<file path="src/rtl/mem_stage.sv">
// mem_stage: memory pipeline stage. Passes register-writing ALU results through to
// write-back and runs aligned OP_LW/OP_SW ops as a req/ack handshake on the dmem port.
// A misaligned load/store issues no memory request and raises a one-cycle err pulse.
// Optional feature macro: MEM_TIMEOUT_EN. When it is defined, an ACCESS that receives
// no dmem_ack for TIMEOUT cycles is abandoned with an err pulse and no write-back.
module mem_stage #(
    parameter logic [5:0]  OP_LW   = 6'b001000,
    parameter logic [5:0]  OP_SW   = 6'b001010,
    parameter int unsigned TIMEOUT = 16
) (
    input  logic        clk,
    input  logic        rst,
    input  logic        in_valid,
    output logic        in_ready,
    input  logic [5:0]  alu_op,
    input  logic [4:0]  rd_addr,
    input  logic [31:0] ex_result,
    input  logic [31:0] data_addr,
    input  logic [31:0] store_data,
    output logic        dmem_req,
    output logic        dmem_we,
    output logic [31:0] dmem_addr,
    output logic [31:0] dmem_wdata,
    input  logic        dmem_ack,
    input  logic [31:0] dmem_rdata,
    output logic        wb_valid,
    output logic [4:0]  wb_rd,
    output logic [31:0] wb_data,
    output logic        err
);

    // A zero timeout would abandon every access before it could be acknowledged
    if (TIMEOUT < 1) begin : g_bad_timeout
        $error("mem_stage: TIMEOUT must be at least 1");
    end

    typedef enum logic {IDLE, ACCESS} state_t;

    state_t      state, state_n;
    logic [5:0]  op_q, op_n;
    logic [4:0]  rd_q, rd_n;
    logic        dmem_req_n, dmem_we_n, wb_valid_n, err_n;
    logic [31:0] dmem_addr_n, dmem_wdata_n, wb_data_n;
    logic [4:0]  wb_rd_n;
    logic        accept;

`ifdef MEM_TIMEOUT_EN
    localparam int unsigned CNT_W = $clog2(TIMEOUT + 1);
    logic [CNT_W-1:0] cnt, cnt_n;
`endif

    // Ops that write a destination register
    function automatic logic writes_reg(input logic [5:0] op);
        case (op)
            6'b000001, 6'b000010, 6'b000011, 6'b000100,
            6'b000101, 6'b000110, 6'b000111, 6'b001001,
            6'b001110: writes_reg = 1'b1;
            default:   writes_reg = 1'b0;
        endcase
    endfunction

    assign in_ready = (state == IDLE) && !rst;
    assign accept   = in_valid && in_ready;

    // Next-state and next-output logic; memory outputs are held only while in ACCESS
    always_comb begin
        state_n      = state;
        op_n         = op_q;
        rd_n         = rd_q;
        dmem_req_n   = 1'b0;
        dmem_we_n    = 1'b0;
        dmem_addr_n  = 32'd0;
        dmem_wdata_n = 32'd0;
        wb_valid_n   = 1'b0;
        wb_rd_n      = 5'd0;
        wb_data_n    = 32'd0;
        err_n        = 1'b0;
`ifdef MEM_TIMEOUT_EN
        cnt_n        = cnt;
`endif
        case (state)
            IDLE: begin
                if (accept) begin
                    op_n = alu_op;
                    rd_n = rd_addr;
                    if (alu_op == OP_LW || alu_op == OP_SW) begin
                        if (data_addr[1:0] != 2'b00) begin
                            err_n = 1'b1;
                        end else begin
                            state_n      = ACCESS;
                            dmem_req_n   = 1'b1;
                            dmem_we_n    = (alu_op == OP_SW);
                            dmem_addr_n  = data_addr;
                            dmem_wdata_n = (alu_op == OP_SW) ? store_data : 32'd0;
`ifdef MEM_TIMEOUT_EN
                            cnt_n        = CNT_W'(0);
`endif
                        end
                    end else if (writes_reg(alu_op) && rd_addr != 5'd0) begin
                        wb_valid_n = 1'b1;
                        wb_rd_n    = rd_addr;
                        wb_data_n  = ex_result;
                    end
                end
            end
            ACCESS: begin
                if (dmem_ack) begin
                    state_n = IDLE;
                    if (op_q == OP_LW && rd_q != 5'd0) begin
                        wb_valid_n = 1'b1;
                        wb_rd_n    = rd_q;
                        wb_data_n  = dmem_rdata;
                    end
                end
`ifdef MEM_TIMEOUT_EN
                else if (cnt == CNT_W'(TIMEOUT - 1)) begin
                    state_n = IDLE;
                    err_n   = 1'b1;
                end
`endif
                else begin
                    dmem_req_n   = 1'b1;
                    dmem_we_n    = dmem_we;
                    dmem_addr_n  = dmem_addr;
                    dmem_wdata_n = dmem_wdata;
`ifdef MEM_TIMEOUT_EN
                    cnt_n        = cnt + CNT_W'(1);
`endif
                end
            end
            default: state_n = IDLE;
        endcase
    end

    // State, latched op fields and registered outputs
    always_ff @(posedge clk) begin
        if (rst) begin
            state      <= IDLE;
            op_q       <= 6'd0;
            rd_q       <= 5'd0;
            dmem_req   <= 1'b0;
            dmem_we    <= 1'b0;
            dmem_addr  <= 32'd0;
            dmem_wdata <= 32'd0;
            wb_valid   <= 1'b0;
            wb_rd      <= 5'd0;
            wb_data    <= 32'd0;
            err        <= 1'b0;
`ifdef MEM_TIMEOUT_EN
            cnt        <= CNT_W'(0);
`endif
        end else begin
            state      <= state_n;
            op_q       <= op_n;
            rd_q       <= rd_n;
            dmem_req   <= dmem_req_n;
            dmem_we    <= dmem_we_n;
            dmem_addr  <= dmem_addr_n;
            dmem_wdata <= dmem_wdata_n;
            wb_valid   <= wb_valid_n;
            wb_rd      <= wb_rd_n;
            wb_data    <= wb_data_n;
            err        <= err_n;
`ifdef MEM_TIMEOUT_EN
            cnt        <= cnt_n;
`endif
        end
    end

endmodule

</file>
<file path="config.mk">
export PLATFORM = ihp-sg13g2
export DESIGN_NAME = mem_stage
export DESIGN_NICKNAME = d
export VERILOG_FILES = /design/src/rtl/mem_stage.sv
export SDC_FILE = /design/constraint.sdc
export NUM_CORES = 1
export LEC_CHECK = 0
export ABC_CLOCK_PERIOD_IN_PS = 1200
export BUFFER_PORTS_ARGS = -buffer_cell sg13g2_buf_2
export CAP_MARGIN = 20
export CORE_MARGIN = 35
export CORE_UTILIZATION = 43
export CTS_CLUSTER_DIAMETER = 80
export DETAILED_ROUTE_END_ITERATION = 16
export PLACE_DENSITY = 0.88
export SLEW_MARGIN = 25
export SYNTH_ARGS = -nofsm -noshare
export SYNTH_HDL_FRONTEND = slang
export SYNTH_SLANG_ARGS = --single-unit
</file>
<file path="constraint.sdc">
create_clock -name clk -period 1.2 [get_ports clk]
set_clock_uncertainty 0.1 [all_clocks]
set_input_delay 0.06 -clock clk [delete_from_list [all_inputs] [get_ports clk]]
set_output_delay 0.06 -clock clk [all_outputs]
set_load 0.02 [all_outputs]
</file>
==> Implementation_results.wiki, run 1 <==
{| class="wikitable"
! Metric !! Value
|-
| Root cell of the clock tree || sg13g2_buf_8
|-
| Max-slew headroom || 0.911
|-
| Count of endpoints failing setup in the final report || 29
|-
| Util after Layout || 0.832
|-
| Critical Path Sink Type || flip-flop
|-
| Top-level I/O count || about 250
|-
| Category of the worst setup path launch point || flip-flop
|-
| Reg2reg start || state$_SDFF_PP0_
|-
| Proportion of netlist area held by the largest area contributor || 0.624
|-
| Post-synthesis simple-gate area fraction || 0.189
|-
| Final Wtd Congestion || ~0.64
|-
| Iteration-0 DRC count of the detailed router || roughly 620
|-
| Number of antenna violations at the first check in global routing || 0
|-
| Antenna fix cells || 0
|-
| Crit path cell chain || nor2_2, buf_2, and2_2, buf_8, buf_8, nand4_1, o21ai_1
|-
| Reg2reg setup slack || -180 ps
|-
| Number of max-fanout violations in the final report || 1
|-
| Initial standard-cell utilization of the core || 0.445
|-
| Post-synth top cells || sg13g2_dfrbpq_1 (114), sg13g2_a21o_1 (64), sg13g2_and2_1 (63)
|-
| Worst path most repeated cell || sg13g2_buf_8
|-
| Compound-gate portion of the synthesized area || 0.142
|-
| Total congestion overflow || 0
|-
| Multiplexer area fraction after synthesis || 0
|-
| Capture instance of the worst register-to-register path || wb_data[17]$_SDFF_PP0_
|-
| Classification of the worst setup path || flip-flop to flip-flop
|-
| Overall die width || approximately 210 µm
|-
| Area of the die || between 40000 and 50000 µm²
|-
| Count of cells along the worst hold path || 4
|-
| Number of nets in the finished design || around 1200
|-
| Maximum number of pins on one net before global-route repair || 17
|-
| Seq/Total Area, Yosys || 0.624
|-
| Delay of the slowest critical-path stage || about 250 ps
|-
| Cell with the biggest individual delay on the critical path || sg13g2_o21ai_1
|-
| Static leakage || 422 nW
|-
| WL/cell || about 39 µm
|-
| Shortest clock period the worst path allows after layout || approximately 1400 ps
|-
| Top cells by area in the synthesized netlist || sg13g2_dfrbpq_1 (62%), sg13g2_a21o_1 (9.1%), sg13g2_and2_1 (6.4%), sg13g2_o21ai_1 (5.0%), sg13g2_nand4_1 (3.9%)
|-
| Setup repair after global routing missed its margin || yes
|-
| Family with the most delay on the worst path || simple AND/OR/NAND/NOR gates
|-
| Largest family of logic cells by synthesized area || simple AND/OR/NAND/NOR gates
|-
| Path length in cells of the critical path || 7
|-
| Status || complete, but fails checks
|-
| Number of max-cap violations || 0
|-
| XOR/XNOR share of the synthesized area || 0
|-
| Number of clock sinks || 114
|-
| Hold Path Class || input pin to flip-flop
|-
| Achievable frequency || approximately 730 MHz
|-
| Final worst path period share || 1.15
|-
| Later-pin clock latency in the skew report || between 300 and 400 ps
|-
| Buffers on Ports || ~250
|-
| Total standard cell area after synthesis || between 8000 and 9000 µm²
|-
| Via count of the routed design || ~6400
|-
| Maximum vdd ir drop || 9.54 mV
|-
| Number of instances in the synthesized netlist || ~460
|-
| Transition time of the tightest slew-check pin || roughly 220 ps
|-
| TritonCTS clock tree || done
|-
| Via density per instance || 5.98
|-
| Sum of net half-perimeters after detailed placement || about 24000 µm
|-
| Critical path destination || wb_data[17]$_SDFF_PP0_
|-
| Count of distinct cell types in the synthesized netlist || 23
|-
| Total Wirelength || 42200 µm
|-
| Pins Over Slew Limit || 0
|-
| Routed Antenna Nets || 0
|-
| Post-placement cell count || between 800 and 900
|-
| Endpoint required time on the critical path || 1290 ps
|-
| Post-route total power || around 12 mW
|-
| Tap Count || 0
|-
| Total DRC errors in the routed layout || 0
|-
| Top_reg_cell synth || sg13g2_dfrbpq_1
|-
| Placement Setup Slack || -76.8 ps
|-
| Wire length of the first global-routing pass || about 55000 µm
|-
| Final worst setup slack || -179 ps
|-
| Number of iterations in the first detailed-routing pass || 4
|-
| Library cell occupying the most area in the post-synthesis netlist || sg13g2_dfrbpq_1
|-
| Share of layout cells above drive strength 1 || 0.327
|-
| Final std cells w/o fill || 1070
|-
| Number of global-route vias before repair || 6154
|-
| Critical path origin || state$_SDFF_PP0_
|-
| Buffers and inverters on the worst path || 3
|-
| Global-route usage over all layers || 0.112
|-
| Core region area || between 20000 and 25000 µm²
|-
| Mean post-synth cell area || approximately 20 µm²
|-
| Total clock buffers created by CTS || between 40 and 50
|-
| Highest fanout seen on the critical path || 6
|-
| CTS H-tree depth || 5
|-
| Synthesis-to-finish area growth || 87.1%
|-
| Pwr/cell area || around 700 nW/µm²
|-
| Post-synthesis sequential element count || ~110
|-
| Depth of the most critical reg-to-reg path || 7
|-
| Critical path data arrival time || between 1000 and 1500 ps
|-
| Sum Neg Setup Slack || -1150 ps
|-
| Most frequent cell after synthesis || sg13g2_dfrbpq_1
|-
| Clk buf depth || 3
|-
| Violated checks || max-fanout violations, negative setup slack
|-
| Start point of the worst min-delay path || alu_op[2]
|-
| Std-Cell Rows || 37
|-
| YS warnings || 1
|-
| Final Hold Vio Count || 0
|-
| Vertical die dimension || 214 µm
|-
| CTS clk-pin slew, worst paths || roughly 30 ps
|}
==> worst min path at each step <==
| stage | to | slack [ps] |
|---|---|---|
| floorplan | op_q[0]$_SDFFE_PP0P_ | 60 |
| global placement | wb_data[7]$_SDFF_PP0_ | 130 |
| detailed placement | wb_data[7]$_SDFF_PP0_ | 130 |
| CTS | wb_valid$_SDFF_PP0_ | 9 |
| global route | wb_data[1]$_SDFF_PP0_ | 70 |
| finish | wb_data[1]$_SDFF_PP0_ | 70 |
==> flip-flops by register name, summed over array words and instances (netlist names) <==
signal	flops
rd_q	5
wb_data	32
wb_valid	1
state	1
dmem_addr	30
err	1
op_q	6
dmem_wdata	32
dmem_we	1
wb_rd	5
==> layout make-up <==
| cell class | instances | area, µm² |
|---|---|---|
| multi-input combinational | 295 | 3000 |
| clock inverter | 14 | 76.2 |
| inverter | 3 | 16.3 |
| timing repair buffer | 479 | 5730 |
| sequential | 114 | 5590 |
| fill | 590 | 3380 |
| tie | 116 | 842 |
| clock buffer | 49 | 1500 |
==> worst reg2reg max path, stage by stage, from the launching register on <==
cell             delay, ps
sg13g2_dfrbpq_2        190
sg13g2_nor2_2           80
sg13g2_buf_2           100
sg13g2_and2_2          150
sg13g2_buf_8           110
sg13g2_buf_8            70
sg13g2_nand4_1         170
sg13g2_o21ai_1         250
==> report_power, final <==
group          internal, mW  switching, mW
combinational         0.464          0.366
clock                  3.98           1.73
sequential             5.20         0.0157
==> per-layer routing <==
| metal | vias up | part of all wire | routed length (µm) | global-route usage |
|---|---|---|---|---|
| Metal5 | - | 0.0027 | 116 | 0.00190 |
| Metal4 | 16 | 0.093 | 3950 | 0.00952 |
| Metal3 | 465 | 0.43 | 18100 | 0.167 |
| Metal2 | 3121 | 0.48 | 20100 | 0.280 |
| Metal1 | 2797 | - | - | - |
==> what timing repair did <==
item / in CTS / in global routing
hold buffers: 146 / 0
endpoints found under the setup margin: 21 / 91
gates resized for setup: 5 / 40
hold endpoints to repair: 113 / 0
cloned: 0 / 0
pin swaps: 0 / 36
setup buffers: 1 / 12
==> stage by stage <==
stage / cell area, µm² / hold WS (ps)
final: 16800 / 69.6
after global routing: 16800 / 65.8
after CTS: 16400 / 8.51
after detailed placement: 12400 / 127
after global placement: 12400 / 126
after floorplan: 9790 / 55.6
==> logic make-up (layout without fill, tap and decap cells) <==
| family | count (synthesis) | count (layout) |
|---|---|---|
| other | 2 | 116 |
| AOI/OAI and AO/OA | 114 | 114 |
| DFF | 114 | 114 |
| buffers and inverters | 46 | 545 |
| and+or+nand+nor | 181 | 181 |
==> placed cells by master (no fill, tap or decap), drive strengths merged <==
| cell | n |
|---|---|
| a21o | 64 |
| a221oi | 1 |
| and2 | 63 |
| buf | 382 |
| dfrbpq | 114 |
| dlygate4sd2 | 1 |
| dlygate4sd3 | 145 |
| inv | 17 |
| nand2 | 19 |
| nand2b | 14 |
| nand3 | 38 |
| nand4 | 32 |
| nor2 | 3 |
| nor3 | 4 |
| nor4 | 4 |
| o21ai | 49 |
| or2 | 2 |
| or3 | 2 |
| tiehi | 114 |
| tielo | 2 |
No activity file was read; power rests on OpenSTA's default activity.
==> run 2: changes to the inputs <==
- MAX_ROUTING_LAYER: not set -> Metal4
==> run 2 against run 1 <==
- the flow still finishes with violations (max-fanout violations, negative setup slack)
- worst setup slack better by 71 ps
- routed wire length down 2.3%
- combinational power down 1%
- cell count down 0.65%
- sequential share of layout area up 0.076 points
- core utilization down 0.22 points
- clock power about the same
- total power down 0.22%
- hold slack worse by 18 ps
- largest cell class unchanged
- highest routed layer is now Metal4
==> Implementation_results.wiki, run 2 (synthesized netlist as in run 1, its figures left out) <==
{| class="wikitable"
! Metric !! Value
|-
| Max-slew headroom || 0.913
|-
| Critical path data arrival time || between 1000 and 1500 ps
|-
| Fraction of power consumed by the clock network || 0.485
|-
| Achievable frequency || about 760 MHz
|-
| Critical Path Sink Type || flip-flop
|-
| Total Wirelength || 41300 µm
|-
| Later-pin clock latency in the skew report || 370 ps
|-
| Final Wtd Congestion || between 0.8 and 0.9
|-
| Total DRC errors in the routed layout || 0
|-
| Hold Path Class || input pin to flip-flop
|-
| Std-Cell Rows || 37
|-
| Total congestion overflow || 0
|-
| Top-level I/O count || 249
|-
| Total clock buffers created by CTS || 49
|-
| Relative contribution of combinational cells to total power || 0.070
|-
| Number of clock sinks || between 100 and 150
|-
| Via density per instance || about 6
|-
| Number of filler cells placed in the layout || 580
|-
| WL/cell || 38.8 µm
|-
| Top Registers || dmem_wdata: 32 flops, wb_data: 32 flops, dmem_addr: 30 flops
|-
| Post-route total power || ~12 mW
|-
| Buffers on Ports || between 200 and 250
|-
| Classification of the worst setup path || flip-flop to flip-flop
|-
| Category of the worst setup path launch point || flip-flop
|-
| Buffers and inverters on the worst path || 2
|-
| Area of the die || 45900 µm²
|-
| Sum of net half-perimeters after detailed placement || between 20000 and 25000 µm
|-
| Initial standard-cell utilization of the core || 0.445
|-
| Overall die width || ~210 µm
|-
| Maximum number of pins on one net before global-route repair || 17
|-
| Final Hold Vio Count || 0
|-
| Sum Neg Setup Slack || -1530 ps
|-
| Util after Layout || 0.830
|-
| Proportion of power drawn by flip-flops and latches || 0.445
|-
| Global-route usage over all layers || 0.154
|-
| Final worst path period share || 1.09
|-
| Synthesis-to-finish area growth || 86.6%
|-
| Most frequent cells in the layout || sg13g2_buf_2 (265), sg13g2_dlygate4sd3_1 (145), sg13g2_tiehi (114)
|-
| Internal power contribution || 9.64 mW
|-
| Maximum vdd ir drop || ~11 mV
|-
| Area of the multi-input gates || around 3000 µm²
|-
| Reg2reg setup slack || -110 ps
|-
| Number of max-fanout violations in the final report || 1
|-
| Final worst setup slack || -108 ps
|-
| Vertical die dimension || between 200 and 250 µm
|-
| Routed Antenna Nets || 0
|-
| TritonCTS clock tree || done
|-
| Status || complete, but fails checks
|-
| CTS clk-pin slew, worst paths || 30 ps
|-
| Setup repair after global routing missed its margin || yes
|-
| Transition time of the tightest slew-check pin || around 220 ps
|-
| Static leakage || 427 nW
|-
| Violated checks || max-fanout violations, negative setup slack
|-
| Number of antenna violations at the first check in global routing || 0
|-
| Antenna fix cells || 0
|-
| Crit path cell chain || or3_1, nor4_2, buf_8, buf_4, nand3_1, o21ai_1
|-
| Iteration-0 DRC count of the detailed router || a little under 700
|-
| Number of iterations in the first detailed-routing pass || 5
|-
| Root cell of the clock tree || sg13g2_buf_8
|-
| Shortest clock period the worst path allows after layout || 1310 ps
|-
| Metal2 wire length || 20000 µm
|-
| Commonest non-fill, non-tap cell in the layout || sg13g2_buf_2
|-
| Net switching component of the power || around 2.1 mW
|-
| Delay of the slowest critical-path stage || approximately 220 ps
|-
| Pins Over Slew Limit || 0
|-
| Number of global-route vias before repair || 6178
|-
| CTS H-tree depth || 5
|-
| Tap Count || 0
|-
| Core region area || just over 20000 µm²
|-
| Count of endpoints failing setup in the final report || 32
|-
| Placement Setup Slack || -76.8 ps
|-
| Register area || roughly 5600 µm²
|-
| Cell with the biggest individual delay on the critical path || sg13g2_nor4_2
|-
| Endpoint required time on the critical path || approximately 1300 ps
|-
| Via count of the routed design || about 6400
|-
| Share of layout cells above drive strength 1 || 0.327
|-
| Total length of routed Metal4 wires || approximately 3500 µm
|-
| Clk buf depth || 3
|-
| Number of nets in the finished design || 1194
|-
| Routed Metal3 length || around 18000 µm
|-
| Net Sw Frac || 0.178
|-
| Number of max-cap violations || 0
|-
| Family with the most delay on the worst path || simple AND/OR/NAND/NOR gates
|-
| Highest fanout seen on the critical path || 8
|-
| Wire length of the first global-routing pass || 55100 µm
|-
| Pwr/cell area || approximately 700 nW/µm²
|}
## run 2: changes by cell type in the layout (fill, tap and decap cells not counted), sizes merged
cell  before  now
buf      382  375
## run 2: layer usage
| metal | global-route usage | share of wire |
|---|---|---|
| Metal5 | - | 0 |
| Metal4 | 0.00733 | 0.084 |
| Metal3 | 0.169 | 0.43 |
| Metal2 | 0.283 | 0.48 |
## run 2: stage by stage
| stage | area (µm²) | hold WS (ps) | std cells |
|---|---|---|---|
| after CTS | 16400 | 8.51 | 1060 |
| after floorplan | 9790 | 55.6 | 571 |
| after global routing | 16700 | 55.1 | 1063 |
| final | 16700 | 51.6 | 1063 |
| after global placement | 12400 | 126 | 849 |
| after detailed placement | 12400 | 127 | 850 |
## run 2: path summary, 6_finish.rpt
kind / end / from / depth (start not counted)
max reg2reg: wb_data[2]$_SDFF_PP0_ / op_q[0]$_SDFFE_PP0P_ / 6
max: wb_data[2]$_SDFF_PP0_ / op_q[0]$_SDFFE_PP0P_ / 6
min reg2reg: wb_rd[4]$_SDFF_PP0_ / rd_q[4]$_SDFFE_PP0P_ / 2
min: wb_data[20]$_SDFF_PP0_ / alu_op[2] / 4
## run 2: cell type report
cell class	count	area share
Clock buffer	49	0.0900
Clock inverter	14	0.00456
Inverter	3	0.000977
Multi-Input combinational cell	295	0.179
Sequential cell	114	0.334
Tie cell	116	0.0504
Timing Repair Buffer	472	0.341
## run 2: power by group through the flow
stage / sequential [mW] / clock (mW) / combinational, mW
final: 5.22 / 5.70 / 0.821
after detailed placement: 5.25 / 0 / 0.414
after global placement: 5.25 / 0 / 0.403
after floorplan: 5.26 / 0 / 0.162
after global routing: 5.22 / 5.91 / 0.853
after CTS: 5.21 / 5.57 / 0.725
## run 2: worst min-delay path, cell delays in order
cell and delay (ps):
sg13g2_buf_2 70, sg13g2_a221oi_1 80, sg13g2_buf_2 140, sg13g2_o21ai_1 110
## run 2: timing repair
| item | CTS | global route |
|---|---|---|
| setup buffers | 1 | 5 |
| endpoints found under the setup margin | 21 | 91 |
| hold buffers | 146 | 0 |
| pin swaps | 0 | 35 |
| endpoints found under the hold margin | 113 | 0 |
| gates resized for setup | 5 | 37 |
